===== src/rtl/expr_eval_pkg.sv =====
// Shared definitions for the expression evaluator and its character classifier.
//   - ASCII constants for the recognised characters
//   - FSM state encoding
//   - character-class enumeration
package expr_eval_pkg;

  localparam logic [7:0] CH_0    = 8'h30;
  localparam logic [7:0] CH_9    = 8'h39;
  localparam logic [7:0] CH_PLUS = 8'h2B;
  localparam logic [7:0] CH_MUL  = 8'h2A;
  localparam logic [7:0] CH_EQ   = 8'h3D;

  typedef enum logic [1:0] {
    StOpnd,  // expecting a digit
    StOper,  // expecting an operator or '='
    StErr    // malformed, absorbing until '='
  } state_e;

  typedef enum logic [2:0] {
    ClsDigit,
    ClsPlus,
    ClsMul,
    ClsEq,
    ClsBad
  } char_cls_e;

endpackage


===== src/rtl/expr_eval_char_classify.sv =====
// Combinational ASCII character classifier.
// Ports:
//   char_i  - 8-bit ASCII character
//   cls_o   - character class (digit, '+', '*', '=', other)
//   digit_o - numeric value of the character when cls_o is ClsDigit, else 0
module expr_eval_char_classify
  import expr_eval_pkg::*;
(
  input  logic [7:0] char_i,
  output char_cls_e  cls_o,
  output logic [3:0] digit_o
);

  always_comb begin
    cls_o   = ClsBad;
    digit_o = 4'd0;
    if (char_i >= CH_0 && char_i <= CH_9) begin
      cls_o   = ClsDigit;
      // '0'..'9' are 0x30..0x39, so the low nibble is the value.
      digit_o = char_i[3:0];
    end else if (char_i == CH_PLUS) begin
      cls_o = ClsPlus;
    end else if (char_i == CH_MUL) begin
      cls_o = ClsMul;
    end else if (char_i == CH_EQ) begin
      cls_o = ClsEq;
    end
  end

endmodule


===== src/rtl/expr_eval.sv =====
// Evaluates single-digit expressions of the form digit (op digit)* with op in {'+','*'},
// '*' binding tighter than '+', terminated by '='. One character per cycle.
// Ports:
//   clk      - clock, rising edge
//   clr      - asynchronous active-low reset
//   in_valid - 'in' carries a character this cycle
//   in       - ASCII character
//   ok       - characters since the last terminator form a complete expression
//   partial  - running value acc_sum + acc_prod (meaningful when ok)
//   result   - value of the last successfully terminated expression
//   done     - one-cycle pulse the cycle after '=' is accepted
//   err      - with done: expression was malformed; also high while in the error state
module expr_eval
  import expr_eval_pkg::*;
#(
  parameter int unsigned W = 16
) (
  input  logic         clk,
  input  logic         clr,
  input  logic         in_valid,
  input  logic [7:0]   in,
  output logic         ok,
  output logic [W-1:0] partial,
  output logic [W-1:0] result,
  output logic         done,
  output logic         err
);

  char_cls_e  cls;
  logic [3:0] digit;

  expr_eval_char_classify u_classify (
    .char_i  (in),
    .cls_o   (cls),
    .digit_o (digit)
  );

  state_e       state_d, state_q;
  logic [W-1:0] acc_sum_d, acc_sum_q;
  logic [W-1:0] acc_prod_d, acc_prod_q;
  logic [W-1:0] result_d, result_q;
  logic         done_d, done_q;
  logic         err_d, err_q;

  logic [W-1:0] sum_now;
  logic [W-1:0] prod_next;

  // Both wrap modulo 2^W by construction.
  assign sum_now   = acc_sum_q + acc_prod_q;
  assign prod_next = acc_prod_q * W'(digit);

  always_comb begin
    state_d    = state_q;
    acc_sum_d  = acc_sum_q;
    acc_prod_d = acc_prod_q;
    result_d   = result_q;
    done_d     = 1'b0;
    err_d      = 1'b0;

    if (in_valid) begin
      unique case (state_q)
        StOpnd: begin
          unique case (cls)
            ClsDigit: begin
              acc_prod_d = prod_next;
              state_d    = StOper;
            end
            ClsEq: begin
              // Empty or trailing-operator expression.
              done_d     = 1'b1;
              err_d      = 1'b1;
              acc_sum_d  = '0;
              acc_prod_d = W'(1);
            end
            default: state_d = StErr;
          endcase
        end
        StOper: begin
          unique case (cls)
            ClsPlus: begin
              acc_sum_d  = sum_now;
              acc_prod_d = W'(1);
              state_d    = StOpnd;
            end
            ClsMul: state_d = StOpnd;
            ClsEq: begin
              result_d   = sum_now;
              done_d     = 1'b1;
              acc_sum_d  = '0;
              acc_prod_d = W'(1);
              state_d    = StOpnd;
            end
            default: state_d = StErr;
          endcase
        end
        default: begin
          if (cls == ClsEq) begin
            done_d     = 1'b1;
            err_d      = 1'b1;
            acc_sum_d  = '0;
            acc_prod_d = W'(1);
            state_d    = StOpnd;
          end
        end
      endcase
    end

    // err stays high for as long as the FSM sits in the error state.
    if (state_d == StErr) begin
      err_d = 1'b1;
    end
  end

  always_ff @(posedge clk or negedge clr) begin
    if (!clr) begin
      state_q    <= StOpnd;
      acc_sum_q  <= '0;
      acc_prod_q <= W'(1);
      result_q   <= '0;
      done_q     <= 1'b0;
      err_q      <= 1'b0;
    end else begin
      state_q    <= state_d;
      acc_sum_q  <= acc_sum_d;
      acc_prod_q <= acc_prod_d;
      result_q   <= result_d;
      done_q     <= done_d;
      err_q      <= err_d;
    end
  end

  assign ok      = (state_q == StOper);
  assign partial = sum_now;
  assign result  = result_q;
  assign done    = done_q;
  assign err     = err_q;

endmodule


===== config.mk =====
export PLATFORM = asap7
export DESIGN_NAME = expr_eval
export DESIGN_NICKNAME = d
export VERILOG_FILES = /design/src/rtl/expr_eval_pkg.sv /design/src/rtl/expr_eval_char_classify.sv /design/src/rtl/expr_eval.sv
export SDC_FILE = /design/constraint.sdc
export NUM_CORES = 1
export LEC_CHECK = 0
export BUFFER_PORTS_ARGS = -buffer_cell BUFx2_ASAP7_75t_R
export CAP_MARGIN = 20
export CORE_MARGIN = 1
export CORE_UTILIZATION = 30
export CORNER = TC
export DETAILED_ROUTE_END_ITERATION = 8
export GPL_ROUTABILITY_DRIVEN = 0
export GPL_TIMING_DRIVEN = 0
export SYNTH_ARGS = -nofsm -noshare
export SYNTH_HDL_FRONTEND = slang
export SYNTH_SLANG_ARGS = --single-unit

===== constraint.sdc =====
# times in ps, capacitances in fF
create_clock -name clk -period 590 [get_ports clk]
set_input_delay 29.5 -clock clk [delete_from_list [all_inputs] [get_ports clk]]
set_output_delay 29.5 -clock clk [all_outputs]
set_load 2 [all_outputs]

==> run summary, run 1 <==
Remaining Overflow, GRT - 0
Fillers - 1,264
fin. max-slew vios - 0
most frequent cells in the layout - INVx1, BUFx2, DFFASRHQNx1, TIEHIx1, AO21x1
Rel. slew slack - 24.4%
per-cell routed wire length - 2.01 um
Critical Path Sink Type - primary output
Core ar. - 248 um^2
area leader, netlist - DFFASRHQNx1
unrepaired setup endpoints after global routing - no
final hold vios - 0
critical path class - register to primary output
Yosys top cell area share - 26.0%
register area share after synthesis - 26.0%
switch share - 38.7%
Clock Tree Root - BUFx4
post-synthesis cell area - 75.8 um^2
flop-to-flop setup slack - 23 ps
Layout Nets - 722
most common cell after layout, fill and taps aside - INVx1
first-pass GRT wire length - 2570 um
largest cells by area after synthesis - DFFASRHQNx1, XNOR2x2, XOR2x2
pwr dens - 2180 nW/um^2
HP Class - input port to async pin
clock latency reported for the late side of the worst-skew pair - 62 ps
CP required - 561 ps
vias in the first global route - 4,998
Final Core Density - 34.7%
htree depth - 2
final instance area - 86.1 um^2
Die Area - 320 um^2
clk buf depth - 2
Worst Path Arrival - 543 ps
Initial Utilization - 30.6%
leakage power - 0.0835 uW
Final Power - 188 uW
CTS tree - done
#FFs+latches synth - 52
Place WS - -28.2 ps
reg2reg end - acc_prod_q[11]
Starting DRT DRC Count - 126
ANT nets after route - 0
Reg area - 19.7 um^2
fin cells - 812
number of remaining DRC errors - 0
Final min period - 572 ps
die height - 17.9 um
number of port buffers - 44
CP Max Fanout - 3
Max Clk Rate - 1750 MHz
# IOs - 46
count of different cell masters after synthesis - 42
ys async rst share - 100%
Reg-to-Reg Start - acc_prod_q[0]
dpl cell area - 84.6 um^2
dpl cells - 799
final setup margin - 17.6 ps
Sink Count - 52
total area of multi-input combinational cells - 49.9 um^2
TritonCTS Buffers - 5
Net Switching - 72.8 uW
Final HPWL DP - 1330 um
vias per cell - 6.83
Worst-Margin Slew - 242 ps
maximum vdd drop - 1.48 mV
CTS clk-pin slew, worst paths - 34 ps
routed via count - 5,542
Ys Warns - 1
Final Skew - 6.29 ps
hold buffer count at CTS - 0
largest net degree at the start of global routing - 53
ANT cells - 0
die width - 17.9 um
Final period util - 97.0%
total track usage - 6.16%
Seq pwr share - 38.9%
share of cells above drive strength 1 - 40.1%
Synth-to-Final Area Change - 13.6%
Avg Inst Size Synth - 0.129 um^2
Internal - 115 uW
cell row count - 58
run status - finished clean
CP Launch Type - register
first drt pass iteration count - 4
final wirelength - 1640 um
Post-Synthesis Cells - 588
CP Launch Point - acc_sum_q[0]
Register-to-Register Path Depth - 15
max cap viols - 0
setup violators final - 0
combinational share of power - 31.5%
Worst Setup EP - partial[12]
main flop type after synthesis - DFFASRHQNx1
Clock Power Share - 29.6%
[routing by layer]
metal / track usage [%] / up-vias / wire [um]
M5: 0.944 / 0 / 21
M2: 14.5 / 3156 / 660
M1: - / 2112 / -
M3: 13.2 / 249 / 839
M6: 0 / 0 / 0
M4: 1.01 / 25 / 114
M7: 0 / - / 0
[registers in the layout, summed over array words and instances (netlist names)]
signal,cells
acc_prod_q,16
acc_sum_q,16
done,1
err,1
result,16
state_q,2
[timing repair]
item                       4_1_cts  5_1_grt
setup endpoints to repair        2        1
setup buffers                    0        5
pin swaps                        1        6
resized for setup                5        4
[power groups by stage]
stage	Clock [uW]	Sequential [uW]	Combinational, uW
detailed placement	0	75.6	58.5
global placement	0	75.5	58.4
finish	55.6	73.1	59.2
global route	58.8	73.2	62.5
floorplan	0	75.3	46.8
CTS	55.7	73.1	58.9
[kinds of logic after synthesis]
logic type | Yosys count | share of synthesized area, %
flip-flops | 52 | 26.0
AND/OR/NAND/NOR | 176 | 21.2
XOR/XNOR | 66 | 14.0
adder cells (fa/ha/maj) | 35 | 7.60
other | 1 | 0.0577
AO/OA/AOI/OAI | 147 | 23.0
buffers and inverters | 111 | 8.12
[Yosys cell counts (all sizes together), types with 5 or more instances]
cell type  count
AND2          25
AND3          38
AND4           7
AO21          41
AO221          5
BUF           35
DFFASRHQN     52
FA            16
INV           76
MAJ           19
NAND2         32
NOR2          27
OA21          32
OA211         11
OA22           5
OAI21          9
OAI22         22
OR2           19
OR3           15
XNOR2         38
XOR2          28
[final cells by class]
class	instances	share of cell area, %
multi-input combinational	424	58.0
tie	52	2.64
clock buffer	6	0.678
inverter	76	3.93
sequential	52	22.9
tap	116	3.93
timing repair buffer	49	4.25
clock inverter	2	0.220
buffer	35	3.44
[metrics by stage]
stage / setup TNS, ps / hold WS (ps)
final: 0 / 4.49
after global routing: 0 / 15.2
after CTS: 0 / 16.0
after detailed placement: -62.4 / 70.1
after global placement: -52.1 / 69.8
after floorplan: 0 / 2.83
[worst min path at each step]
stage	startpoint	endpoint	slack, ps	depth (start not counted)
6_report	clr	done	4	1
5_1_grt	clr	result[15]	15	1
4_1_cts	clr	done	16	1
3_5_place_dp	result[7]	result[7]	70	2
3_3_place_gp	result[13]	result[13]	70	2
2_1_floorplan	clr	acc_prod_q[0]	3	0
[worst max-delay path, cell delays in order (launching register included)]
cell	delay, ps
DFFASRHQNx1	83
NOR2x2	19
FAx1	20
INVx1	19
FAx1	26
INVx1	20
FAx1	29
MAJx2	41
OA221x2	33
OR3x1	31
AO221x1	34
NAND2x1	18
MAJx2	26
OA21x2	21
XNOR2x2	38
BUFx3	21
Note: power is estimated with default switching activity, not from simulation.
==> run 2: changes to the inputs <==
SYNTH_HIERARCHICAL = 1   (was unset)
SYNTH_MINIMUM_KEEP_SIZE = 0   (was unset)
==> run 2 against run 1 <==
Net effect: worst hold slack improved by 0.92 ps; critical path type is now input port to register; via count decreased by 11%; largest power group unchanged; cell area decreased by 4.3%; combinational power decreased by 81%; global-route usage decreased by 0.56 points; flip-flop and latch count unchanged; register-to-register slack improved by 29 ps; clock power increased by 4.5%; area after synthesis decreased by 4.1%; sequential power decreased by 6.0%; critical endpoint is now acc_prod_q[13]; wire length decreased by 16%; maximum frequency increased by 2.8%.
==> run summary, run 2 <==
Remaining Overflow, GRT - 0 (unchanged)
first drt pass iteration count - 3 (-1)
Sink Count - 52 (unchanged)
combinational share of power - 8.0% (-24 points)
largest net degree at the start of global routing - 53 (unchanged)
final wirelength - 1380 um (-16%)
clock latency reported for the late side of the worst-skew pair - 61 ps (-2 ps)
largest family of logic cells by synthesized area - simple AND/OR/NAND/NOR gates
Reg-to-Reg Start - acc_prod_q[5]
Worst-Margin Slew - 232 ps (-9.68 ps)
largest cells by area after synthesis - DFFASRHQNx1, AND2x2, FAx1
Critical Path Sink Type - register
CP Launch Type - input port
max cap viols - 0 (unchanged)
HP Class - input port to register
CP required - 630 ps (+70 ps)
#FFs+latches synth - 52 (unchanged)
setup violators final - 0 (unchanged)
die width - 17.6 um (-1.9%)
setup TNS - 0 ps (unchanged)
Simple-Gate Fraction of Synth Area - 22.9% (+1.7 points)
dpl cells - 767 (-4.0%)
Final Skew - 5.31 ps (-0.983 ps)
unrepaired setup endpoints after global routing - no
hold path startpoint - in_valid
most instantiated library cell after synthesis - INVx1
Clock Tree Root - BUFx4
Initial Utilization - 30.5% (-0.13 points)
Adder-Cell Fraction of Synth Area - 10.5% (+2.9 points)
Ys Warns - 33 (+32)
final hold vios - 0 (unchanged)
fin. max-slew vios - 0 (unchanged)
post-CTS setup buffer count - 0 (unchanged)
maximum vdd drop - 1.31 mV (-12%)
vias per cell - 6.34 (-7.1%)
pwr dens - 1670 nW/um^2 (-23%)
ys async rst share - 100% (unchanged)
Post-Synthesis Cells - 557 (-5.3%)
number of remaining DRC errors - 0 (unchanged)
share of cells above drive strength 1 - 40.6% (+0.55 points)
Fillers - 1,182 (-6.5%)
total track usage - 5.59% (-0.56 points)
cell row count - 57 (-1.7%)
ANT nets after route - 0 (unchanged)
Final period util - 94.4% (-2.6 points)
post-synthesis cell area - 72.6 um^2 (-4.1%)
# IOs - 46 (unchanged)
most frequent cells in the layout - INVx1, AND2x2, BUFx2
Synth-to-Final Area Change - 13.4%
htree depth - 2 (unchanged)
Starting DRT DRC Count - 106 (-16%)
run status - finished clean
Avg Inst Size Synth - 0.130 um^2 (+1.2%)
Final min period - 557 ps (-15.4 ps)
Max Clk Rate - 1800 MHz (+2.8%)
routed via count - 4,921 (-11%)
CTS resizes - 0 (-5)
vias in the first global route - 4,589 (-8.2%)
Yosys top cell area share - 27.1% (+1.1 points)
Worst Path Arrival - 597 ps (+54 ps)
Seq pwr share - 49.8% (+11 points)
CP Launch Point - in[6]
Layout Nets - 697 (-3.5%)
Final HPWL DP - 1130 um (-15%)
first-pass GRT wire length - 2260 um (-12%)
number of port buffers - 45 (+2.3%)
CTS clk-pin slew, worst paths - 30 ps (-4 ps)
xor/xnor share of the synthesized area - 12.0% (-2.0 points)
count of different cell masters after synthesis - 46 (+9.5%)
main flop type after synthesis - DFFASRHQNx1
ANT cells - 0 (unchanged)
die height - 17.6 um (-1.9%)
per-cell routed wire length - 1.77 um (-12%)
TritonCTS Buffers - 5 (unchanged)
Rel. slew slack - 27.4% (+3.0 points)
Core ar. - 239 um^2 (-3.7%)
Internal - 94.7 uW (-18%)
CTS tree - done
fin cells - 776 (-4.4%)
Die Area - 308 um^2 (-3.7%)
Post-synth top cells - INVx1, AND2x2, DFFASRHQNx1, NAND2x1, AO21x1
leakage power - 0.0831 uW (-0.45%)
CP Max Fanout - 10 (+7)
register area share after synthesis - 27.1% (+1.1 points)
critical path class - input port to register
switch share - 31.3% (-7.5 points)
Net Switching - 43.1 uW (-41%)
Compound-Gate Fraction of Synth Area - 18.9% (-4.1 points)
Clock Power Share - 42.1% (+13 points)
area leader, netlist - DFFASRHQNx1
clk buf depth - 2 (unchanged)
most common cell after layout, fill and taps aside - INVx1
[run 2: changes by cell type after synthesis, moves of 7 or more]
cell	before	now
AND2x2	25	71
AND3x1	38	13
AO21x1	41	31
BUFx2	28	14
FAx1	16	25
INVx1	75	83
NOR2x1	27	19
OA21x2	32	17
OAI22x1	22	11
OR2x2	19	7
XNOR2x2	35	28
[run 2: worst paths after layout]
check | to | slack [ps] | cells after the start
max in group asynchronous | acc_prod_q[0] | 483 | 1
setup / recovery | acc_prod_q[13] | 33 | 17
setup reg to reg | acc_prod_q[13] | 53 | 12
min in group asynchronous | result[0] | 11 | 1
hold / removal | state_q[1] | 5 | 4
hold reg to reg | acc_sum_q[1] | 59 | 1
[run 2: cell families (layout without fill, tap and decap cells)]
logic type / after synthesis / count (layout)
AOI/OAI and AO/OA: 115 / 115
xor gates and xnor gates: 54 / 54
adders and majority gates: 44 / 44
buffers and inverters: 111 / 165
DFF: 52 / 52
other: 1 / 52
and+or+nand+nor: 180 / 180
[run 2: power by group through the flow]
stage	logic [uW]	clock network, uW	registers (uW)
5_1_grt	11.9	61.8	68.7
3_3_place_gp	10.9	0	71.2
3_5_place_dp	11.0	0	71.2
6_report	11.1	58.1	68.7
4_1_cts	11.1	59.6	68.7
2_1_floorplan	6.64	0	71.2
[run 2: layer usage]
| metal | up-vias | routed length [um] | track usage [%] |
|---|---|---|---|
| M7 | - | 0 | 0 |
| M4 | 26 | 82 | 0.795 |
| M3 | 159 | 694 | 11.7 |
| M2 | 2823 | 573 | 13.4 |
| M6 | 0 | 0 | 0 |
| M1 | 1913 | - | - |
| M5 | 0 | 26 | 1.16 |
[run 2: area by class of cell]
cell class / count / area, um^2 / share of cell area (%)
multi-input combinational: 393 / 46.6 / 56.6
inverter: 86 / 3.82 / 4.64
tap: 114 / 3.32 / 4.03
buffer: 25 / 2.42 / 2.94
timing repair buffer: 46 / 3.35 / 4.07
tie: 52 / 2.27 / 2.76
sequential: 52 / 19.7 / 23.9
clock inverter: 2 / 0.175 / 0.212
clock buffer: 6 / 0.685 / 0.832
[run 2: worst max-delay path: stages]
cell     delay [ps]
BUFx2            16
NOR2x1           12
AND3x2           39
AND3x1           28
BUFx2            30
BUFx2            38
AND2x2           29
FAx1             37
INVx1            19
FAx1             90
OR2x2            39
MAJx2            30
MAJx2            29
MAJx2            27
OA31x2           37
OR4x1            45
NAND3x1          14
[run 2: what timing repair did]
item,CTS,global route
hold buffers,1,0
hold endpoints to repair,1,0
endpoints found under the setup margin,0,0
[run 2: per-stage QoR]
step | area (um^2) | power [uW] | worst slack, ps | utilization, % | hold WS [ps]
3_3_place_gp | 81.5 | 82.2 | -33.5 | 34.2 | 56.5
6_report | 82.4 | 138 | 32.9 | 34.5 | 5.41
4_1_cts | 82.4 | 139 | 32.9 | 34.5 | 3.48
2_1_floorplan | 74.9 | 77.8 | 27.5 | - | 2.83
5_1_grt | 82.4 | 142 | 13.3 | 34.5 | 3.57
3_5_place_dp | 81.5 | 82.2 | -35.2 | 34.2 | 56.9
